File: src/rtl/memory_game_ctrl.sv
// Round controller for the memorization game: shows a random BCD target, collects
// keypad digits, compares them and tracks score, lives and the per-round digit count.
module memory_game_ctrl #(
  parameter int DIGITS_MAX    = 8,
  parameter int DIGITS_START  = 4,
  parameter int SHOW_TICKS    = 3,
  parameter int ENTRY_TIMEOUT = 20,
  parameter int LIVES         = 3,
  localparam int LW = $clog2(DIGITS_MAX + 1),
  localparam int W  = 4 * DIGITS_MAX
) (
  input  logic          clk,
  input  logic          rst,
  input  logic          tick,
  input  logic          start,
  input  logic [W-1:0]  rand_in,
  input  logic          key_valid,
  input  logic [3:0]    key_digit,
  output logic [W-1:0]  show_value,
  output logic [LW-1:0] show_len,
  output logic [LW-1:0] entry_cnt,
  output logic [2:0]    phase,
  output logic          correct,
  output logic          wrong,
  output logic [7:0]    score,
  output logic [3:0]    lives,
  output logic          game_over
);

  localparam int TMAX = (SHOW_TICKS > ENTRY_TIMEOUT) ? SHOW_TICKS : ENTRY_TIMEOUT;
  localparam int TW   = $clog2(TMAX + 1);

  typedef enum logic [2:0] {
    IDLE, LOAD, SHOW, ENTER, CHECK, RESULT, OVER
  } stateT;

  stateT         state, stateNext;
  logic [W-1:0]  target, targetNext;
  logic [W-1:0]  entry, entryNext;
  logic [TW-1:0] tickCnt, tickNext;
  logic          roundPass, passNext;
  logic [W-1:0]  lenMask;
  logic [W-1:0]  showValueNext;
  logic [LW-1:0] showLenNext, entryCntNext;
  logic [7:0]    scoreNext;
  logic [3:0]    livesNext;
  logic [2:0]    phaseNext;
  logic          correctNext, wrongNext;
  logic          goResult, resultPass;

  // Nibble mask selecting the digits that are active in the current round.
  always_comb begin
    lenMask = '0;
    for (int i = 0; i < DIGITS_MAX; i++) begin
      lenMask[4*i +: 4] = (i < int'(show_len)) ? 4'hF : 4'h0;
    end
  end

  always_ff @(posedge clk) begin
    if (rst) begin
      state      <= IDLE;
      target     <= '0;
      entry      <= '0;
      tickCnt    <= '0;
      roundPass  <= 1'b0;
      show_value <= '0;
      show_len   <= LW'(DIGITS_START);
      entry_cnt  <= '0;
      phase      <= 3'd0;
      correct    <= 1'b0;
      wrong      <= 1'b0;
      score      <= 8'd0;
      lives      <= 4'(LIVES);
      game_over  <= 1'b0;
    end else begin
      state      <= stateNext;
      target     <= targetNext;
      entry      <= entryNext;
      tickCnt    <= tickNext;
      roundPass  <= passNext;
      show_value <= showValueNext;
      show_len   <= showLenNext;
      entry_cnt  <= entryCntNext;
      phase      <= phaseNext;
      correct    <= correctNext;
      wrong      <= wrongNext;
      score      <= scoreNext;
      lives      <= livesNext;
      game_over  <= (stateNext == OVER);
    end
  end

  always_comb begin
    stateNext    = state;
    targetNext   = target;
    entryNext    = entry;
    tickNext     = tickCnt;
    passNext     = roundPass;
    showLenNext  = show_len;
    entryCntNext = entry_cnt;
    scoreNext    = score;
    livesNext    = lives;
    correctNext  = 1'b0;
    wrongNext    = 1'b0;
    goResult     = 1'b0;
    resultPass   = 1'b0;

    case (state)
      IDLE: begin
        if (start) stateNext = LOAD;
      end
      LOAD: begin
        targetNext   = rand_in & lenMask;
        entryNext    = '0;
        entryCntNext = '0;
        tickNext     = '0;
        stateNext    = SHOW;
      end
      SHOW: begin
        if (tick) begin
          if (tickCnt == TW'(SHOW_TICKS - 1)) begin
            tickNext  = '0;
            stateNext = ENTER;
          end else begin
            tickNext = tickCnt + TW'(1);
          end
        end
      end
      // A valid key takes priority over a coincident tick and restarts the timeout.
      ENTER: begin
        if (key_valid && (key_digit <= 4'd9)) begin
          entryNext    = {entry[W-5:0], key_digit};
          entryCntNext = entry_cnt + LW'(1);
          tickNext     = '0;
          if (entryCntNext == show_len) stateNext = CHECK;
        end else if (tick) begin
          if (tickCnt == TW'(ENTRY_TIMEOUT - 1)) begin
            goResult   = 1'b1;
            resultPass = 1'b0;
          end else begin
            tickNext = tickCnt + TW'(1);
          end
        end
      end
      CHECK: begin
        goResult   = 1'b1;
        resultPass = (((entry ^ target) & lenMask) == '0);
      end
      RESULT: begin
        stateNext = (roundPass || (lives != 4'd0)) ? LOAD : OVER;
      end
      OVER: begin
        if (start) begin
          scoreNext   = 8'd0;
          livesNext   = 4'(LIVES);
          showLenNext = LW'(DIGITS_START);
          stateNext   = LOAD;
        end
      end
      default: stateNext = IDLE;
    endcase

    // Score, lives and round length update on the same edge that raises the pulse.
    if (goResult) begin
      stateNext = RESULT;
      passNext  = resultPass;
      if (resultPass) begin
        correctNext = 1'b1;
        scoreNext   = (score == 8'd255) ? score : score + 8'd1;
        showLenNext = (show_len == LW'(DIGITS_MAX)) ? show_len : show_len + LW'(1);
      end else begin
        wrongNext = 1'b1;
        livesNext = (lives == 4'd0) ? lives : lives - 4'd1;
      end
    end
  end

  always_comb begin
    showValueNext = show_value;
    phaseNext     = phase;
    case (stateNext)
      IDLE:   begin showValueNext = '0;         phaseNext = 3'd0; end
      LOAD:   phaseNext = 3'd1;
      SHOW:   begin showValueNext = targetNext; phaseNext = 3'd1; end
      ENTER:  begin showValueNext = entryNext;  phaseNext = 3'd2; end
      CHECK:  phaseNext = 3'd3;
      RESULT: phaseNext = 3'd3;
      OVER:   begin showValueNext = targetNext; phaseNext = 3'd4; end
      default: phaseNext = 3'd0;
    endcase
  end

endmodule

File: config.mk
export PLATFORM = ihp-sg13g2
export DESIGN_NAME = memory_game_ctrl
export DESIGN_NICKNAME = d
export VERILOG_FILES = /design/src/rtl/memory_game_ctrl.sv
export SDC_FILE = /design/constraint.sdc
export NUM_CORES = 1
export LEC_CHECK = 0
export BUFFER_PORTS_ARGS = -buffer_cell sg13g2_buf_2
export CORE_ASPECT_RATIO = 1.4
export CORE_UTILIZATION = 40
export DETAILED_ROUTE_END_ITERATION = 8
export GPL_TIMING_DRIVEN = 0
export PLACE_DENSITY_LB_ADDON = 0.15
export SYNTH_ARGS = -nofsm -noshare
export SYNTH_HDL_FRONTEND = slang
export SYNTH_SLANG_ARGS = --single-unit
File: constraint.sdc
create_clock -name clk -period 1.72 [get_ports clk]
set_clock_uncertainty 0.2 [all_clocks]
set_input_delay 0 -clock clk [delete_from_list [all_inputs] [get_ports clk]]
set_output_delay 0 -clock clk [all_outputs]
set_load 0.1 [all_outputs]
==> out/qor.txt, run 1 <==
most frequent cells in the layout: 183 x nand3_1, 131 x tiehi, 130 x buf_2
Relative slew margins: 85.0%
Max VDD drop: 12700 uV
Power Dens Cells: 480 nW/um^2
detailed-route via count: 6952
vias in the first global route: 7024
Initial DRC Count: 443
Warnings, synthesis: 1
CTS tree: done
# DRC: 0
WHS: 14.8 ps
Post-Syn Area: 12700 sq um
drt wl/cell: 26.3 um
Clock Pin Slew Worst Setup and Hold Paths: 20 ps
Bufs on Longest Clock Path: 3
final wirelength: 32.1 mm
maximum number of pins on one net before global-route repair: 17
DR pass1 iterations: 5
# rows: 55
crit-path leading delay family: simple AND/OR/NAND/NOR gates
final worst slack: -96.4 ps
worst slew pin tran: 376 ps
Inserted Clock Buffers: 49
clk sinks: 131
Area Overhead vs Synth: 47.5%
Netlist cell types: 37
# IOs: 99
Mean Syn Cell Area: 16.3 sq um
critical path arrival: 1870 ps
Antenna diodes: 0
share of layout cells above drive strength 1: 24.5%
outcome: finished with violations
Hold/Removal Path Class: input pin to flip-flop
cell-by-cell trace of the critical path: xor2_1, nor4_2, o21ai_1, a221oi_1, buf_2, nand3_1, buf_4, or3_1, mux2_1
Final #Nets: 1253
Cells after Synth: 778
hold depth: 4
dpl hpwl: 24.1 mm
Core ar.: 31100 sq um
Tmin final: 1820 ps
Max Cap Viol: 0
worst path buffer plus inverter count: 2
Max Slew Vio Count: 0
Max Fclk: 0.551 GHz
ANT nets after route: 0
global-route wire length before repair: 49.0 mm
CTS H-tree lvls: 5
placed insts: 1058
Worst setup startpoint: target[3]
Die Height: 246 um
unrepaired setup endpoints after global routing: yes
R2R cell count: 9
initial antenna violation count: 0
GRT Util Overall: 9.49%
gp weighted congestion: 0.499
slowest cell on the critical path: nor4_2
register area share after synthesis: 50.6%
DIE AREA: 45600 sq um
CP endpoint kind: flip-flop
Die X: 185 um
ys flop type: dfrbpq_1
Storage cell area: 6440 sq um
Final Hold Fails: 0
WHS Endpoint: entry[1]
PortBufs: 97
area of the multi-input gates: 5590 sq um
failing checks: max-fanout violations, negative setup slack
vias per cell: 5.71
Worst R2R Start: target[3]
Crit path required time: 1770 ps
HP Start: key_digit[1]
r2r setup slk: -100 ps
Crit Path Max Fanout: 6
gr ovfl total: 0
pre-CTS setup slack: -607 ps
TNS Setup: -1590 ps
final std cells w/o fill: 1217
Final Cycle Share: 106%
Worst setup SP type: flip-flop
reg-to-reg critical path endpoint: score[6]
Seq cells post-synth: 131
Clock Root Buffer: buf_8
clock latency on the worst-skew pair: 370 ps
commonest non-fill, non-tap cell in the layout: nand3_1
CP peak stage delay: 230 ps
Filler Cell Count: 1639
final setup fails: 44
CP Class: flip-flop to flip-flop
initial core utilization: 40.7%
tap cell count: 0
Static Leak: 925 nW
max-fanout violation count: 1
[what timing repair did]
action / CTS / global route
resized for setup: 104 / 42
cloned: 0 / 0
pin swaps: 26 / 30
endpoints found under the setup margin: 89 / 56
hold buffers: 66 / 0
setup buffers: 27 / 17
endpoints found under the hold margin: 96 / 0
[sequential cells by signal, indices dropped and copies added (netlist names)]
signal      count
state           3
correct         1
entry          32
target         32
phase           3
entry_cnt       4
game_over       1
show_len        4
wrong           1
roundPass       1
lives           4
score           8
tickCnt         5
show_value     32
[how the worst max path moves through the flow]
| stage | end | slack, ps | cells past startpoint |
|---|---|---|---|
| 3_5_place_dp | show_value[22] | -610 | 14 |
| 5_1_grt | show_value[22] | -160 | 11 |
| 3_3_place_gp | score[3] | -180 | 8 |
| 4_1_cts | show_value[26] | -60 | 11 |
| 2_1_floorplan | show_value[0] | -30 | 10 |
| 6_report | score[6] | -100 | 9 |
[synth_stat cells (2+ instances only)]
master	number	area share, %
buf_8	8	1.5
nand2_1	59	3.4
xor2_1	32	3.7
or2_1	2	0.14
nor3_1	13	0.93
or3_1	3	0.30
buf_2	33	2.4
nand3_1	183	13
buf_4	9	1.0
mux2_1	11	1.6
nor4_1	5	0.43
a21o_1	5	0.50
a221oi_1	5	0.57
nor2b_1	4	0.29
dfrbpq_1	131	51
nor4_2	4	0.69
nand2_2	2	0.17
nand3b_1	4	0.40
buf_1	20	1.1
o21ai_1	27	1.9
and2_1	11	0.79
xnor2_1	4	0.46
nor2_1	56	3.2
and3_1	4	0.40
a21oi_1	74	5.3
nand2b_1	14	1.0
a22oi_1	28	2.4
inv_1	14	0.60
nand4_1	5	0.43
[power breakdown]
part	total, W	internal, W	switching, W
Sequential	0.00418	0.00417	0.0000145
Clock	0.00394	0.00278	0.00116
Combinational	0.000857	0.000420	0.000436
[kinds of logic after synthesis]
kind of cell	count (synthesis)	share of synthesized area [%]
AND/OR/NAND/NOR	374	26.1
AO/OA/AOI/OAI	140	10.8
flip-flops	131	50.6
buffers and inverters	85	6.68
XOR/XNOR	36	4.12
multiplexers	11	1.57
other	1	0.0572
[layout make-up]
type / instances / share of cell area [%]
buffer: 66 / 4.64
clock buffer: 53 / 8.19
clock inverter: 3 / 0.0873
inverter: 15 / 0.446
multi-input combinational: 561 / 29.9
sequential: 131 / 34.4
tie: 131 / 5.08
timing repair buffer: 257 / 17.2
[worst min-delay path: cells and delay by family]
kind | cells | cell delay, ps
compound gates | 1 | 60
buf+inv | 2 | 440
simple gates | 1 | 40
[metal layers]
layer   part of all wire [%]  wire (um)  track usage, %  vias up
Metal2                    55      17600            24.4     3172
Metal4                   3.7       1200           0.266        0
Metal1                     -          -               -     3594
Metal5                     0          0               0        -
Metal3                    41      13300            14.2      186
[through the flow]
| stage | instance area (sq um) | util [%] | total power (W) |
|---|---|---|---|
| 3_3_place_gp | 14500 | 46.7 | 0.00474 |
| 3_5_place_dp | 14900 | 47.9 | 0.00478 |
| 2_1_floorplan | 13700 | - | 0.00456 |
| 4_1_cts | 18300 | 58.9 | 0.00897 |
| 6_report | 18700 | 60.1 | 0.00898 |
| 5_1_grt | 18700 | 60.1 | 0.00925 |
(Power assumes the default switching activity.)
==> run 2: changes to the inputs <==
CELL_PAD_IN_SITES_DETAIL_PLACEMENT = 0   (was unset)
CELL_PAD_IN_SITES_GLOBAL_PLACEMENT = 2   (was unset)
CORE_UTILIZATION = 39   (was 40)
==> run 2 against run 1 <==
Net effect: the flow still finishes with violations (max-fanout violations, negative setup slack); via count up 0.40%; non-clock buffer count increased by 11; worst hold slack improved by 7.9 ps; core utilization down 0.59 points; final area grew 2.1%; worst setup slack gained 49 ps; largest power group unchanged; highest routed layer unchanged.
==> out/qor.txt, run 2 (same netlist as run 1, synthesis figures left out) <==
Worst setup startpoint: show_len[3]
# DRC: 0 (unchanged)
Inserted Clock Buffers: 49 (unchanged)
worst slew pin tran: 320 ps (-55.9 ps)
Max VDD drop: 11200 uV (-12%)
global-route wire length before repair: 51.0 mm (+4.1%)
tap cell count: 0 (unchanged)
# IOs: 99 (unchanged)
TNS Setup: -1040 ps (+550 ps)
critical path arrival: 1820 ps (-50 ps)
Clock Pin Slew Worst Setup and Hold Paths: 30 ps (about the same)
Initial DRC Count: 322 (-27%)
Final #Nets: 1264 (+0.88%)
final worst slack: -47.4 ps (+48.9 ps)
Max Cap Viol: 0 (unchanged)
reg-to-reg critical path endpoint: show_value[1]
r2r setup slk: -50 ps (+50 ps)
Bufs on Longest Clock Path: 3 (unchanged)
CTS H-tree lvls: 5 (unchanged)
Area Overhead vs Synth: 50.7%
CTS tree: done
most frequent cells in the layout: 183 x nand3_1, 132 x buf_2, 131 x tiehi
Clock Root Buffer: buf_8
Die Height: 248 um (+1.1%)
CP peak stage delay: 210 ps (-20 ps)
initial core utilization: 39.5% (-1.2 points)
failing checks: max-fanout violations, negative setup slack
Placed Area: 14900 sq um (unchanged)
vias per cell: 5.68 (-0.50%)
Die X: 187 um (+1.0%)
slowest cell on the critical path: dfrbpq_2
unrepaired setup endpoints after global routing: yes
CP endpoint kind: flip-flop
share of layout cells above drive strength 1: 25.9% (+1.4 points)
dpl hpwl: 25.5 mm (+5.8%)
maximum number of pins on one net before global-route repair: 17 (unchanged)
R2R cell count: 11 (+2)
Critical Path End: show_value[1]
Final Cycle Share: 103% (-2.8 points)
vias in the first global route: 7105 (+1.2%)
Hold/Removal Path Class: input pin to flip-flop
total power: 0.00907 W (+1.0%)
clk sinks: 131 (unchanged)
Crit Path Max Fanout: 8 (+2)
clock latency on the worst-skew pair: 370 ps (about the same)
Max Fclk: 0.566 GHz (+2.8%)
CP Class: flip-flop to flip-flop
DR pass1 iterations: 4 (-1)
commonest non-fill, non-tap cell in the layout: nand3_1
outcome: finished with violations
Relative slew margins: 87.2% (+2.2 points)
Worst R2R Start: show_len[3]
gr ovfl total: 0 (unchanged)
Power Dens Cells: 475 nW/um^2 (-1.1%)
Worst setup SP type: flip-flop
detailed-route via count: 6980 (+0.40%)
cell-by-cell trace of the critical path: xnor2_1, mux2_1, o21ai_1, buf_2, a21oi_2, o21ai_1, buf_4, buf_8, buf_16, nand3_1, nand3_1
Antenna diodes: 0 (unchanged)
WHS: 22.7 ps (+7.95 ps)
final setup fails: 36 (-18%)
Static Leak: 955 nW (+3.3%)
DIE AREA: 46500 sq um (+2.1%)
Final Hold Fails: 0 (unchanged)
GRT Util Overall: 9.77% (+0.28 points)
Tmin final: 1770 ps (-48.9 ps)
top flop regs: entry (32), show_value (32), target (32)
Crit path required time: 1770 ps (about the same)
final wirelength: 33.6 mm (+4.9%)
Max Slew Vio Count: 0 (unchanged)
max-fanout violation count: 1 (unchanged)
# rows: 56 (+1.8%)
drt wl/cell: 27.4 um (+4.0%)
Core ar.: 32100 sq um (+3.1%)
fin area: 19100 sq um (+2.1%)
gp weighted congestion: 0.501 (+0.42%)
PortBufs: 97 (unchanged)
ANT nets after route: 0 (unchanged)
initial antenna violation count: 0 (unchanged)
run 2: routing by layer:
| layer | routed length [um] | track usage (%) | vias to the layer above |
|---|---|---|---|
| Metal1 | - | - | 3620 |
| Metal2 | 18800 | 26.5 | 3219 |
| Metal3 | 13700 | 14.0 | 141 |
| Metal4 | 1090 | 0.0963 | 0 |
| Metal5 | 0 | 0 | - |
run 2: layout make-up:
cell class              count  area (sq um)
multi-input cells         561          5590
clock buffers              53          1530
inverters                  15          85.3
clock inverters             3          16.3
tie cells                 131           951
repair buffers            272          3600
flip-flops and latches    131          6460
fillers                  1768         13000
plain buffers              62           873
run 2: power by group:
| group | switching, W | internal (W) |
|---|---|---|
| logic | 0.000456 | 0.000477 |
| registers | 0.0000146 | 0.00417 |
| clock network | 0.00117 | 0.00279 |
| total | 0.00164 | 0.00743 |
run 2: what timing repair did:
action | 4_1_cts | 5_1_grt
setup endpoints to repair | 91 | 62
pin swaps | 43 | 48
endpoints found under the hold margin | 91 | 0
hold buffers | 67 | 0
gates resized for setup | 131 | 48
setup buffers | 44 | 11
run 2: worst min path at each step:
stage | slack (ps) | endpoint | start | cells after the start
2_1_floorplan | -80 | entry[0] | key_digit[0] | 2
3_3_place_gp | -4 | target[11] | rand_in[11] | 3
3_5_place_dp | -2 | target[2] | rand_in[2] | 3
4_1_cts | 0.4 | target[30] | rand_in[30] | 4
5_1_grt | 10 | target[17] | rand_in[17] | 4
6_report | 20 | target[30] | rand_in[30] | 4
run 2: worst max-delay path: cells and delay by family (launching register included):
kind	cells	cell delay (ps)
AOI/OAI and AO/OA	3	340
xor gates and xnor gates	1	120
buffers and inverters	4	460
DFF	1	210
muxes	1	180
and+or+nand+nor	2	140
run 2: per-stage QoR:
step	cells	util (%)	setup WS [ps]
floorplan	908	-	-27.2
global placement	1005	45.3	-201
detailed placement	1058	46.5	-642
CTS	1218	58.1	-49.0
global route	1228	59.5	-158
finish	1228	59.5	-47.4
